--- config.mk ---
export PLATFORM = ihp-sg13g2
export DESIGN_NAME = serial_add_sequencer
export DESIGN_NICKNAME = d
export VERILOG_FILES = /design/src/rtl/serial_add_sequencer.sv
export SDC_FILE = /design/constraint.sdc
export NUM_CORES = 1
export LEC_CHECK = 0
export BUFFER_PORTS_ARGS = -buffer_cell sg13g2_buf_2
export CAP_MARGIN = 20
export CORE_MARGIN = 20
export CORE_UTILIZATION = 50
export CTS_CLUSTER_DIAMETER = 60
export DETAILED_ROUTE_END_ITERATION = 10
export GPL_ROUTABILITY_DRIVEN = 0
export GPL_TIMING_DRIVEN = 1
export MAX_ROUTING_LAYER = Metal4
export PLACE_DENSITY = 0.83
export SLEW_MARGIN = 20
export SYNTH_ARGS = -nofsm -noshare
export SYNTH_HDL_FRONTEND = slang
export SYNTH_SLANG_ARGS = --single-unit
export TNS_END_PERCENT = 30
--- constraint.sdc ---
create_clock -name clk_i -period 1.3 [get_ports clk_i]
set_clock_uncertainty 0.15 [all_clocks]
set_input_delay 0.065 -clock clk_i [delete_from_list [all_inputs] [get_ports clk_i]]
set_output_delay 0.065 -clock clk_i [all_outputs]
set_load 0.02 [all_outputs]
--- src/rtl/serial_add_sequencer.sv ---
// Bit-serial adder sequencer: loads two WIDTH-bit operands, adds them LSB first
// through a single full-adder slice plus carry flop, and presents {cout,sum} with a done pulse.
module serial_add_sequencer #(
    parameter int WIDTH = 64
) (
    input  logic             clk_i,
    input  logic             rst_i,
    input  logic             start_i,
    input  logic [WIDTH-1:0] a_i,
    input  logic [WIDTH-1:0] b_i,
    input  logic             cin_i,
    output logic             busy_o,
    output logic             done_o,
    output logic [WIDTH-1:0] sum_o,
    output logic             cout_o
);

    localparam int CW = (WIDTH > 1) ? $clog2(WIDTH) : 1;
    localparam logic [CW-1:0] LAST_BIT = CW'(WIDTH - 1);

    typedef enum logic [1:0] {
        IDLE  = 2'd0,
        SHIFT = 2'd1,
        DONE  = 2'd2
    } state_t;

    state_t           state_q;
    logic [WIDTH-1:0] sa_q, sa_d;
    logic [WIDTH-1:0] sb_q, sb_d;
    logic [WIDTH-1:0] sr_q, sr_d;
    logic             c_q, c_d;
    logic [CW-1:0]    cnt_q, cnt_d;
    logic             busy_q, done_q;

    logic             bit_sum, bit_carry, last_bit;

    // The single full-adder slice that every SHIFT cycle reuses.
    assign bit_sum   = sa_q[0] ^ sb_q[0] ^ c_q;
    assign bit_carry = (sa_q[0] & sb_q[0]) | (sa_q[0] & c_q) | (sb_q[0] & c_q);
    assign last_bit  = (cnt_q == LAST_BIT);

    always_comb begin
        sa_d  = sa_q;
        sb_d  = sb_q;
        sr_d  = sr_q;
        c_d   = c_q;
        cnt_d = cnt_q;
        unique case (state_q)
            IDLE: begin
                if (start_i) begin
                    sa_d  = a_i;
                    sb_d  = b_i;
                    c_d   = cin_i;
                    sr_d  = '0;
                    cnt_d = '0;
                end
            end
            SHIFT: begin
                sa_d  = {1'b0, sa_q[WIDTH-1:1]};
                sb_d  = {1'b0, sb_q[WIDTH-1:1]};
                c_d   = bit_carry;
                sr_d  = {bit_sum, sr_q[WIDTH-1:1]};
                // Hold at the final count so a power-of-two WIDTH never wraps.
                cnt_d = last_bit ? cnt_q : cnt_q + 1'b1;
            end
            default: ;
        endcase
    end

    always_ff @(posedge clk_i) begin
        if (rst_i) begin
            state_q <= IDLE;
            sa_q    <= '0;
            sb_q    <= '0;
            sr_q    <= '0;
            c_q     <= 1'b0;
            cnt_q   <= '0;
            busy_q  <= 1'b0;
            done_q  <= 1'b0;
        end else begin
            sa_q  <= sa_d;
            sb_q  <= sb_d;
            sr_q  <= sr_d;
            c_q   <= c_d;
            cnt_q <= cnt_d;
            unique case (state_q)
                IDLE: begin
                    done_q <= 1'b0;
                    if (start_i) begin
                        state_q <= SHIFT;
                        busy_q  <= 1'b1;
                    end
                end
                SHIFT: begin
                    if (last_bit) begin
                        state_q <= DONE;
                        busy_q  <= 1'b0;
                        done_q  <= 1'b1;
                    end
                end
                DONE: begin
                    state_q <= IDLE;
                    done_q  <= 1'b0;
                end
                default: begin
                    state_q <= IDLE;
                    busy_q  <= 1'b0;
                    done_q  <= 1'b0;
                end
            endcase
        end
    end

    assign busy_o = busy_q;
    assign done_o = done_q;
    assign sum_o  = sr_q;
    assign cout_o = c_q;

endmodule

# After elaboration in Yosys (flattened, before gate mapping)

Index checks and enable logic that the tools add are counted.

Word-level logic and storage cells: 48
Output and inout port bits: 67
Input bits: 132
Register bits: 203

Bitwise operators: 9
Reductions and logical operators: 7
Eq/ne operators: 6
Add/sub/neg operators: 1
Muxes and demuxes: 17

Operators with widths:

| operator                                                               | count |
|---|---|
| 64-bit one-hot mux with 2 select lines                                 | 3 |
| 64-bit 2-to-1 mux                                                      | 3 |
| 6-bit 2-to-1 mux                                                       | 2 |
| 6-bit one-hot mux with 2 select lines                                  | 1 |
| 6-bit by 1-bit adder with 6-bit output (second input constant)         | 1 |
| 6-bit equality test (second input constant)                            | 1 |
| 2-bit != test (second input constant)                                  | 3 |
| 3-bit AND reduction                                                    | 2 |
| 2-bit 2-to-1 mux                                                       | 2 |
| 2-bit one-hot mux with 2 select lines                                  | 1 |
| 2-bit AND reduction                                                    | 2 |
| 1-bit AND                                                              | 3 |
| 1-bit 2-to-1 mux                                                       | 3 |
| 1-bit one-hot mux with 3 select lines                                  | 1 |
| 2-bit by 1-bit equality test with 1-bit output (second input constant) | 1 |
| 2-bit equality test (second input constant)                            | 1 |
| 2-bit logical NOT                                                      | 1 |
| 1-bit inverter                                                         | 2 |
| 1-bit OR                                                               | 2 |
| 1-bit one-hot mux with 2 select lines                                  | 1 |
| 2-bit nonzero test                                                     | 1 |
| 2-bit OR reduction                                                     | 1 |
| 1-bit XOR                                                              | 2 |

# Longest topological paths before layout

Gate-level depths: netlist of the first run.

Depth after elaboration: 4
Depth in mapped cells: 8
Depth with buffers taken out: 4

# Worst setup path before layout of the first run

Ideal clock, no wire load.

Path kind: register -> register
From: register state_q[1]
To: register sb_q[62]
Setup slack: 0.191 ns
Path buffers: 4
Required time: 1.019 ns
Arrival: 0.828 ns
Clock period less this slack: 1.109 ns
Setup time: 0.131 ns
Stages on the path, launching flop included: 9
Cell sequence: dfrbpq_1 -> buf_8 -> nand2b_2 -> buf_8 -> buf_16 -> buf_16 -> mux2_1 -> nor2_2 -> nor3_2

Cells in the longest elaborated chain, start to end: 3
Elaborated cells on any way between the ends: 6
Those cells by class: 2 x eq/ne; 1 x mux; 3 x reduce/logical

RTL lines:

| item                                                                                | line | RTL |
|---|---|---|
| start, declared                                                                     | 27   | `state_t state_q;` |
| start signal, assigned                                                              | 72   | `state_q <= IDLE;` |
| start signal, assigned                                                              | 90   | `state_q <= SHIFT;` |
| start signal, assigned                                                              | 96   | `state_q <= DONE;` |
| 2-bit by 1-bit equality test with 1-bit output or 2-bit logical NOT (tied branches) | 48   | `unique case (state_q)` |
| 2-bit nonzero test (no source line) or 2-bit != test (tied branches)                | n/a  |  |
| 2-bit AND reduction (no source line)                                                | n/a  |  |
| end signal, assigned                                                                | 74   | `sb_q <= '0;` |
| end signal, assigned                                                                | 82   | `sb_q <= sb_d;` |
| end, declared                                                                       | 29   | `logic [WIDTH-1:0] sb_q, sb_d;` |

Several ways; a longest one is shown, not always the timed one.
A chain may end at the register's enable or synchronous reset.

# Final worst setup path of the first run

From: register state_q[1]
To: register sr_q[41], in the netlist sum_o[41]

Cells in the longest elaborated chain, start to end: 3
Elaborated cells on any way between the ends: 6
Those cells by class: 2 x eq/ne; 1 x mux; 3 x reduce/logical

RTL lines:

| item                                                                                | line | RTL |
|---|---|---|
| 2-bit by 1-bit equality test with 1-bit output or 2-bit logical NOT (tied branches) | 48   |  |
| 2-bit nonzero test (no source line) or 2-bit != test (tied branches)                | n/a  |  |
| 2-bit AND reduction (no source line)                                                | n/a  |  |
| end signal, assigned                                                                | 83   | `sr_q <= sr_d;` |
| end, declared                                                                       | 30   | `logic [WIDTH-1:0] sr_q, sr_d;` |

Several ways; a longest one is shown, not always the timed one.

==> flow_metrics.env, run 1 <==
export IMPL_drtIter0Drc=460
export IMPL_switchingPower_mw=3.08
export IMPL_worstHoldPathCells=6
export IMPL_ys_flop_type="dfrbpq_1"
export IMPL_cp_required_ps=1300
export IMPL_slew_headroom=0.894
export IMPL_routed_via_count=8623
export IMPL_r2r_end="sum_o[41]"
export IMPL_clk_latency_ps=290
export IMPL_cts_root_buf="buf_8"
export IMPL_ys_ff_latch=203
export IMPL_timing_rr_start="state_q[1]"
export IMPL_finalNetCount=1744
export IMPL_area_growth_pct=37.4
export IMPL_min_from="start_i"
export IMPL_drv_fanout=0
export IMPL_end_kind="register"
export IMPL_ctsHtreeMaxLevel=3
export IMPL_vdd_ir_drop_max_uv=16600
export IMPL_core_rowCount=51
export IMPL_pwr_share_comb=0.108
export IMPL_syn_area_per_cell_um2=20.1
export IMPL_synth_comb_area_leader="simple AND/OR/NAND/NOR gates"
export IMPL_clk_path_buf_depth=3
export IMPL_seq_power_share=0.518
export IMPL_p_leak_nw=949
export IMPL_fmax_ghz=0.799
export IMPL_synth_area_um2=19700
export IMPL_dp_hpwl_um=29200
export IMPL_finalSetupViolCount=0
export IMPL_mostFrequentLayoutCell="buf_2"
export IMPL_drive_above_1_share=0.333
export IMPL_p_int_mw=14.3
export IMPL_grt_total_usage=0.133
export IMPL_power_density_nw_per_um2=642
export IMPL_synth_area_mux_share=0.117
export IMPL_rsz0062_at_grt="yes"
export IMPL_synth_compound_area_frac=0.0445
export IMPL_viasPerCell=5.30
export IMPL_ios=199
export IMPL_worst_pin_slew_ps=265
export IMPL_start_kind="register"
export IMPL_port_buffers=198
export IMPL_status="completed"
export IMPL_ys_warn_count=1
export IMPL_syn_inst=980
export IMPL_die_h_um=238
export IMPL_fillerInstances=1615
export IMPL_fin_util=0.707
export IMPL_timing_worst_setup_path_type="reg -> reg"
export IMPL_cap_violations=0
export IMPL_core_region_area_um2=38200
export IMPL_synth_simple_area_share=0.244
export IMPL_grt_max_degree=9
export IMPL_clk_pin_slew_ps=20
export IMPL_switching_share=0.177
export IMPL_initial_core_util=0.515
export IMPL_antenna_found_initial=0
export IMPL_cts_buffers=39
export IMPL_grt_pass1_wl_um=65700
export IMPL_hold_violations=0
export IMPL_antenna_cells=0
export IMPL_fin_crit_ps=1250
export IMPL_totalWireLength_um=41700
export IMPL_slew_viol_final=0
export IMPL_ys_seq_area_frac=0.505
export IMPL_clkPwrFrac=0.374
export IMPL_hold_end="cnt_q[4]"
export IMPL_crit_arrival_ps=1250
export IMPL_reg2reg_depth=7
export IMPL_wl_per_cell_um=25.7
export IMPL_reg2reg_slack_ps=50
export IMPL_die_w_um=238
export IMPL_firstDrtPassIters=4
export IMPL_nWellTaps=0
export IMPL_ant_nets=0
export IMPL_tritoncts="built"
export IMPL_post_route_period_util=0.962
export IMPL_synth_cell_types=28
export IMPL_hold_path_class="in -> reg"
export IMPL_worstPathMaxFanout=8
export IMPL_final_cell_mix="232 x buf_2, 214 x nor2_1, 203 x tiehi, 202 x dfrbpq_1, 131 x dlygate4sd3_1"
export IMPL_grt_pass1_vias=9536
export IMPL_fin_tns_setup_ps=0
export IMPL_grt_ovfl_total=0
export IMPL_cts_sinks=203
export IMPL_drc=0
export IMPL_synth_xor_area_frac=0.00369
export IMPL_die_area_um2=56800
-- worst max-delay path, stage by stage, from the launching register on --
cell and delay [ps]:
dfrbpq_1 190, buf_1 120, nor2b_1 110, buf_8 110, buf_4 110, buf_2 130
a22oi_1 100, nor2_1 90
-- power by group through the flow --
stage / logic, mW / clock network [mW] / registers (mW)
2_1_floorplan: 1.26 / 0 / 9.02
3_3_place_gp: 1.49 / 0 / 9.05
3_5_place_dp: 1.53 / 0 / 9.06
4_1_cts: 1.79 / 6.52 / 9.00
5_1_grt: 2.03 / 6.78 / 9.03
6_report: 1.87 / 6.49 / 9.00
-- cell families (layout without fill, tap and decap cells) --
group,after synthesis,after routing
AOI/OAI and AO/OA,83,83
DFF,203,203
muxes,127,127
buffers and inverters,90,535
xor gates and xnor gates,5,5
other,1,203
and+or+nand+nor,471,471
-- cell type report --
cell class                      instances  area (um^2)  share of cell area
Clock buffer                           45         1780              0.0658
Timing Repair Buffer                  475         5660               0.210
Sequential cell                       203         9950               0.368
Inverter                                4         23.6            0.000872
Multi-Input combinational cell        686         8070               0.298
Clock inverter                         11         81.6             0.00302
Tie cell                              203         1470              0.0545
-- synth_stat cells, types with 2 or more instances --
| library cell | n | share of area |
|---|---|---|
| nand2b_1 | 2 | 0.00092 |
| inv_1 | 3 | 0.00083 |
| dfrbpq_1 | 203 | 0.51 |
| buf_16 | 12 | 0.028 |
| o21ai_1 | 9 | 0.0041 |
| nand2_1 | 7 | 0.0026 |
| nor2_1 | 214 | 0.079 |
| nor2_2 | 108 | 0.060 |
| xnor2_1 | 4 | 0.0030 |
| mux2_1 | 127 | 0.12 |
| nor3_1 | 27 | 0.012 |
| nor3_2 | 100 | 0.083 |
| buf_2 | 19 | 0.0088 |
| nor2b_1 | 4 | 0.0018 |
| a21oi_1 | 7 | 0.0032 |
| buf_4 | 3 | 0.0022 |
| nand3_1 | 5 | 0.0023 |
| buf_1 | 21 | 0.0077 |
| a22oi_1 | 66 | 0.036 |
| buf_8 | 31 | 0.037 |
-- routing by layer --
| metal | routed length, um | share of wire | GRT usage |
|---|---|---|---|
| Metal2 | 23900 | 0.57 | 0.254 |
| Metal3 | 17000 | 0.41 | 0.142 |
| Metal4 | 891 | 0.021 | 0.00190 |
| Metal5 | 0 | 0 | - |
-- how the worst max path moves through the flow --
stage,from,end,cells past startpoint
final,state_q[1],sum_o[41],7
after global routing,state_q[1],sum_o[41],7
after CTS,state_q[0],sum_o[19],6
after detailed placement,state_q[0],sum_o[50],7
after global placement,state_q[0],sb_q[19],6
after floorplan,state_q[1],sb_q[62],8
-- what timing repair did --
action | 4_1_cts | 5_1_grt
pin swaps | 1 | 2
setup buffers | 2 | 3
cloned | 0 | 0
endpoints found under the setup margin | 53 | 126
resized for setup | 3 | 33
endpoints found under the hold margin | 133 | 0
hold buffers | 131 | 0
-- state kept, by name, indices dropped and copies added, names as in the netlist --
register	count
done_o	1
state_q	2
sum_o	64
cnt_q	6
cout_o	1
sb_q	64
busy_o	1
sa_q	64
-- through the flow --
| stage | hold slack (ps) | power, mW | area (um^2) | setup slack (ps) | cells |
|---|---|---|---|---|---|
| after detailed placement | 114 | 10.6 | 22800 | -98.5 | 1435 |
| final | 124 | 17.4 | 27000 | 49.0 | 1627 |
| after global placement | 108 | 10.5 | 22800 | 12.3 | 1434 |
| after CTS | 103 | 17.3 | 26800 | 6.31 | 1624 |
| after floorplan | 29.3 | 10.3 | 21100 | 191 | 1182 |
| after global routing | 130 | 17.8 | 27000 | -14.6 | 1627 |
Note: power is estimated with default switching activity, not from simulation.
==> run 2: changes to the inputs <==
--- a/config.mk
+++ b/config.mk
@@ -5,16 +5,17 @@
 export SDC_FILE = /design/constraint.sdc
 export NUM_CORES = 1
 export LEC_CHECK = 0
+export ABC_AREA = 1
 export BUFFER_PORTS_ARGS = -buffer_cell sg13g2_buf_2
 export CAP_MARGIN = 20
 export CORE_MARGIN = 20
 export CORE_UTILIZATION = 50
+export CTS_BUF_LIST = sg13g2_buf_4 sg13g2_buf_8 sg13g2_buf_16
 export CTS_CLUSTER_DIAMETER = 60
 export DETAILED_ROUTE_END_ITERATION = 10
 export GPL_ROUTABILITY_DRIVEN = 0
-export GPL_TIMING_DRIVEN = 1
 export MAX_ROUTING_LAYER = Metal4
-export PLACE_DENSITY = 0.83
+export PLACE_DENSITY = 0.85
 export SLEW_MARGIN = 20
 export SYNTH_ARGS = -nofsm -noshare
 export SYNTH_HDL_FRONTEND = slang
==> run 2 against run 1 <==
Routed wire length up 6.2%. Non-clock buffer count is 20 higher. Utilization up 4.7 points. Fmax decreased by 2.8%. Sequential power increased by 0.6%. Sequential cell count unchanged. Sequential share of layout area is 2.4 points higher. Highest routed layer unchanged.
==> flow_metrics.env, run 2 <==
export IMPL_status="completed"
export IMPL_nWellTaps=0
export IMPL_fin_crit_ps=1290
export IMPL_clk_path_buf_depth=3
export IMPL_rsz0062_at_grt="yes"
export IMPL_clk_latency_ps=300
export IMPL_initial_core_util=0.514
export IMPL_clkPwrFrac=0.337
export IMPL_core_region_area_um2=33600
export IMPL_worstPathMaxFanout=8
export IMPL_synth_area_um2=17300
export IMPL_timing_rr_start="state_q[0]"
export IMPL_port_buffers=198
export IMPL_ys_ff_latch=203
export IMPL_core_rowCount=48
export IMPL_post_route_period_util=0.990
export IMPL_netlist_top_cells_area="dfrbpq_1 58%, a21oi_1 14%, o21ai_1 6.9%, nor2b_1 6.6%, a22oi_1 4.1%"
export IMPL_power_density_nw_per_um2=640
export IMPL_seq_power_share=0.558
export IMPL_hold_violations=0
export IMPL_ys_flop_type="dfrbpq_1"
export IMPL_cp_required_ps=1310
export IMPL_worst_pin_slew_ps=178
export IMPL_drv_fanout=0
export IMPL_fin_util=0.754
export IMPL_end_kind="register"
export IMPL_ant_nets=0
export IMPL_final_cell_mix="254 x a21oi_1, 234 x buf_2, 203 x tiehi, 202 x dfrbpq_1"
export IMPL_drtIter0Drc=624
export IMPL_cts_sinks=203
export IMPL_vdd_ir_drop_max_uv=20000
export IMPL_routed_via_count=9560
export IMPL_p_int_mw=13.3
export IMPL_die_area_um2=51000
export IMPL_synth_most_common_cell="a21oi_1"
export IMPL_endpoint="sa_q[43]"
export IMPL_finalNetCount=1767
export IMPL_cap_violations=0
export IMPL_r2r_end="sa_q[43]"
export IMPL_grt_max_degree=9
export IMPL_die_h_um=226
export IMPL_area_growth_pct=46.8
export IMPL_slew_headroom=0.929
export IMPL_hold_ws_ps=127
export IMPL_finalSetupViolCount=0
export IMPL_cts_buffers=33
export IMPL_ys_seq_area_frac=0.576
export IMPL_die_w_um=226
export IMPL_viasPerCell=5.82
export IMPL_pwr_share_comb=0.105
export IMPL_antenna_found_initial=0
export IMPL_ctsHtreeMaxLevel=2
export IMPL_slew_viol_final=0
export IMPL_antenna_cells=0
export IMPL_switchingPower_mw=2.88
export IMPL_ios=199
export IMPL_ys_warn_count=1
export IMPL_clk_pin_slew_ps=30
export IMPL_start_kind="register"
export IMPL_grt_total_usage=0.150
export IMPL_final_area_um2=25400
export IMPL_wl_per_cell_um=27.0
export IMPL_tritoncts="built"
export IMPL_p_leak_nw=754
export IMPL_timing_worst_setup_path_type="reg -> reg"
export IMPL_yosysTopAreaCellShare=0.576
export IMPL_fmax_ghz=0.777
export IMPL_dp_hpwl_um=28200
export IMPL_cts_root_buf="buf_8"
export IMPL_syn_area_per_cell_um2=17.3
export IMPL_syn_inst=996
export IMPL_crit_arrival_ps=1300
export IMPL_hold_path_class="reg -> reg"
export IMPL_synth_common_cells="260 x a21oi_1, 203 x dfrbpq_1, 131 x o21ai_1"
export IMPL_drc=0
export IMPL_dpl_instance_area_um2=21400
export IMPL_reg2reg_slack_ps=10
export IMPL_yosys_area_top_type="dfrbpq_1"
export IMPL_switching_share=0.177
export IMPL_grt_ovfl_total=0
export IMPL_synth_cell_types=22
export IMPL_drive_above_1_share=0.217
export IMPL_mostFrequentLayoutCell="a21oi_1"
export IMPL_grt_pass1_vias=9343
export IMPL_firstDrtPassIters=4
export IMPL_totalWireLength_um=44300
export IMPL_reg2reg_depth=9
export IMPL_grt_pass1_wl_um=65500
export IMPL_crit_start="state_q[0]"
[run 2: power groups by stage]
stage	Sequential [mW]	Combinational [mW]	Clock, mW
6_report	9.05	1.71	5.46
5_1_grt	9.07	1.85	5.72
4_1_cts	9.03	1.53	5.48
3_5_place_dp	9.10	1.28	0
3_3_place_gp	9.09	1.23	0
2_1_floorplan	9.05	0.806	0
[run 2: timing repair]
item	4_1_cts	5_1_grt
setup buffers	0	1
hold buffers	131	0
pin swaps	0	3
gates cloned	0	0
setup endpoints to repair	12	122
hold endpoints to repair	147	0
resized for setup	4	68
[run 2: area by class of cell]
cell class	instances	area, um^2
Clock buffer	35	1460
Clock inverter	7	47.2
Fill cell	1334	8260
Inverter	14	83.5
Multi-Input combinational cell	685	6260
Sequential cell	203	9950
Tie cell	203	1470
Timing Repair Buffer	495	6080
[run 2: critical path, stage by stage (launching register included)]
cell      delay [ps]
dfrbpq_2         190
inv_1             50
nor2_2           130
inv_2             60
nand2_2           80
buf_8            110
buf_8             80
buf_2            120
o21ai_1           80
a21oi_1          100
[run 2: worst min-delay path by stage]
| stage | startpoint | to | slack [ps] | depth (start not counted) |
|---|---|---|---|---|
| after floorplan | a_i[63] | sa_q[63] | 50 | 2 |
| after global placement | state_q[0] | busy_o | 120 | 1 |
| after detailed placement | a_i[63] | sa_q[63] | 130 | 3 |
| after CTS | state_q[0] | busy_o | 140 | 1 |
| after global routing | state_q[0] | busy_o | 130 | 1 |
| final | state_q[0] | busy_o | 130 | 1 |
[run 2: logic make-up (layout without fill, tap and decap cells)]
| family | Yosys count | count (layout) | synth area share |
|---|---|---|---|
| AOI/OAI and AO/OA | 461 | 461 | 0.250 |
| buffers and inverters | 107 | 551 | 0.0628 |
| DFF | 203 | 203 | 0.576 |
| other | 1 | 203 | 0.000420 |
| and+or+nand+nor | 224 | 224 | 0.110 |
[run 2: metal layers]
layer	GRT usage	up-vias	wire length (um)
Metal1	-	4749	-
Metal2	0.292	4393	24000
Metal3	0.148	418	17100
Metal4	0.00962	0	3210
Metal5	-	-	0
[run 2: per-stage QoR]
stage,TNS (ps),worst slack (ps),power (mW),cells
detailed placement,-1380,-218,10.4,1469
global placement,0,52.5,10.3,1467
finish,0,12.4,16.2,1642
global route,-713,-58.5,16.6,1642
CTS,0,3.27,16.1,1641
floorplan,0,233,9.86,1198
==> run 3: changes to the inputs <==
==> constraint.sdc (replaced) <==
create_clock -name clk_i -period 1.57 [get_ports clk_i]
set_clock_uncertainty 0.15 [all_clocks]
set_input_delay 0.0785 -clock clk_i [delete_from_list [all_inputs] [get_ports clk_i]]
set_output_delay 0.0785 -clock clk_i [all_outputs]
set_load 0.02 [all_outputs]
==> run 3 against run 2 <==
Sequential cell count did not move. Combinational power fell by 27%. Design area fell by 3.4%. Clock-buffer cell count fell by 2. Sequential share of layout area rose by 1.4 points. Clock power fell by 20%. Final cell count rose by 0.12%. Fmax fell by 14%. Global-route usage fell by 0.11 points. Total power fell by 19%. Hold slack got worse by 110 ps. Critical path type unchanged. Largest power group unchanged.
==> flow_metrics.env, run 3 (synthesis gave the netlist of run 2 again) <==
export IMPL_cp_required_ps=1570
export IMPL_cts_buffers=32
export IMPL_start_kind="register"
export IMPL_drtIter0Drc=574
export IMPL_ant_nets=0
export IMPL_totalWireLength_um=42500
export IMPL_worstPathCellList="inv_1, nor2_2, inv_2, nand2_2, buf_8, buf_8, buf_2, buf_2, buf_1, o21ai_1, a21oi_1"
export IMPL_grt_pass1_wl_um=65300
export IMPL_drive_above_1_share=0.167
export IMPL_grt_max_degree=9
export IMPL_drv_fanout=0
export IMPL_post_route_period_util=0.955
export IMPL_cts_sinks=203
export IMPL_hold_violations=0
export IMPL_grt_total_usage=0.149
export IMPL_fmax_ghz=0.667
export IMPL_vdd_ir_drop_max_uv=7760
export IMPL_worstHoldPathCells=5
export IMPL_min_from="start_i"
export IMPL_antenna_found_initial=0
export IMPL_wl_per_cell_um=25.8
export IMPL_final_cell_mix="260 x a21oi_1, 220 x buf_2, 203 x dfrbpq_1, 203 x tiehi, 139 x buf_1"
export IMPL_drc=0
export IMPL_grt_pass1_vias=9446
export IMPL_finalNetCount=1770
export IMPL_r2r_end="sb_q[24]"
export IMPL_ctsHtreeMaxLevel=2
export IMPL_mostFrequentLayoutCell="a21oi_1"
export IMPL_routed_via_count=9397
export IMPL_critPathMaxStageDelay_ps=190
export IMPL_core_rowCount=48
export IMPL_hold_end="sb_q[63]"
export IMPL_fin_crit_ps=1500
export IMPL_status="completed"
export IMPL_ios=199
export IMPL_final_area_um2=24500
export IMPL_dpl_instance_area_um2=20900
export IMPL_cap_violations=0
export IMPL_die_w_um=226
export IMPL_reg2reg_depth=11
export IMPL_antenna_cells=0
export IMPL_core_region_area_um2=33600
export IMPL_die_area_um2=51000
export IMPL_clk_path_buf_depth=3
export IMPL_port_buffers=198
export IMPL_power_density_nw_per_um2=534
export IMPL_nWellTaps=0
export IMPL_clk_pin_slew_ps=30
export IMPL_firstDrtPassIters=4
export IMPL_crit_arrival_ps=1500
export IMPL_hold_path_class="in -> reg"
export IMPL_clk_latency_ps=300
export IMPL_tritoncts="built"
export IMPL_slew_viol_final=0
export IMPL_ctsResizeCount=0
export IMPL_fin_tns_setup_ps=0
export IMPL_p_leak_nw=781
export IMPL_power_mw=13.1
export IMPL_worstPathMaxFanout=8
export IMPL_reg2reg_slack_ps=70
export IMPL_dp_hpwl_um=28100
export IMPL_area_growth_pct=41.9
export IMPL_slew_headroom=0.924
export IMPL_cts_root_buf="buf_8"
export IMPL_timing_rr_start="state_q[0]"
export IMPL_finalSetupViolCount=0
export IMPL_end_kind="register"
export IMPL_worst_pin_slew_ps=191
export IMPL_rsz0062_at_grt="no"
export IMPL_die_h_um=226
export IMPL_timing_worst_setup_path_type="reg -> reg"
export IMPL_viasPerCell=5.72
export IMPL_grt_ovfl_total=0
export IMPL_crit_slowest_cell="dfrbpq_1"
export IMPL_initial_core_util=0.514
[run 3: cell types whose count changed in the layout (fill, tap and decap cells not counted), sizes merged]
cell         delta
buf             +1
dlygate4sd3     +1
[run 3: worst max-delay path by stage]
stage	start	end	slack, ps	cells past startpoint
floorplan	state_q[0]	sum_o[33]	500	11
global placement	state_q[0]	sb_q[53]	250	9
detailed placement	state_q[1]	sb_q[24]	160	8
CTS	state_q[1]	sa_q[63]	60	7
global route	state_q[0]	sb_q[24]	6	11
finish	state_q[0]	sb_q[24]	70	11
[run 3: what timing repair did]
item	4_1_cts	5_1_grt
hold buffers	132	0
endpoints found under the setup margin	0	2
hold endpoints to repair	137	0
setup buffers	0	2
[run 3: routing by layer]
layer   global-route usage  up-vias  wire length (um)
Metal2               0.286     4292             23200
Metal4              0.0120        0              2670
Metal3               0.148      354             16600
Metal1                   -     4751                 -
Metal5                   -        -                 0
[run 3: report_power, final]
part / switching, mW / internal (mW) / total (mW)
Sequential: 0.119 / 7.37 / 7.49
Combinational: 0.662 / 0.574 / 1.24
Clock: 1.54 / 2.83 / 4.37
[run 3: through the flow]
| step | instances | hold slack [ps] | worst slack (ps) | util |
|---|---|---|---|---|
| floorplan | 1198 | 65.1 | 503 | - |
| global placement | 1469 | 128 | 253 | 0.621 |
| detailed placement | 1470 | 142 | 162 | 0.621 |
| CTS | 1642 | 8.99 | 56.3 | 0.728 |
| global route | 1644 | 33.0 | 5.99 | 0.729 |
| finish | 1644 | 22.1 | 69.9 | 0.729 |
[run 3: critical path: cells and delay by family (launching register included)]
family          cells  cell delay [ps]
flops               1              190
compound gates      2              250
simple gates        2              150
buf+inv             7              620
[run 3: cell type report]
cell class	count	area (um^2)
Tie cell	203	1470
Clock inverter	7	49.0
Timing Repair Buffer	499	5330
Inverter	14	83.5
Sequential cell	203	9940
Fill cell	1384	9120
Multi-Input combinational cell	685	6230
Clock buffer	33	1390
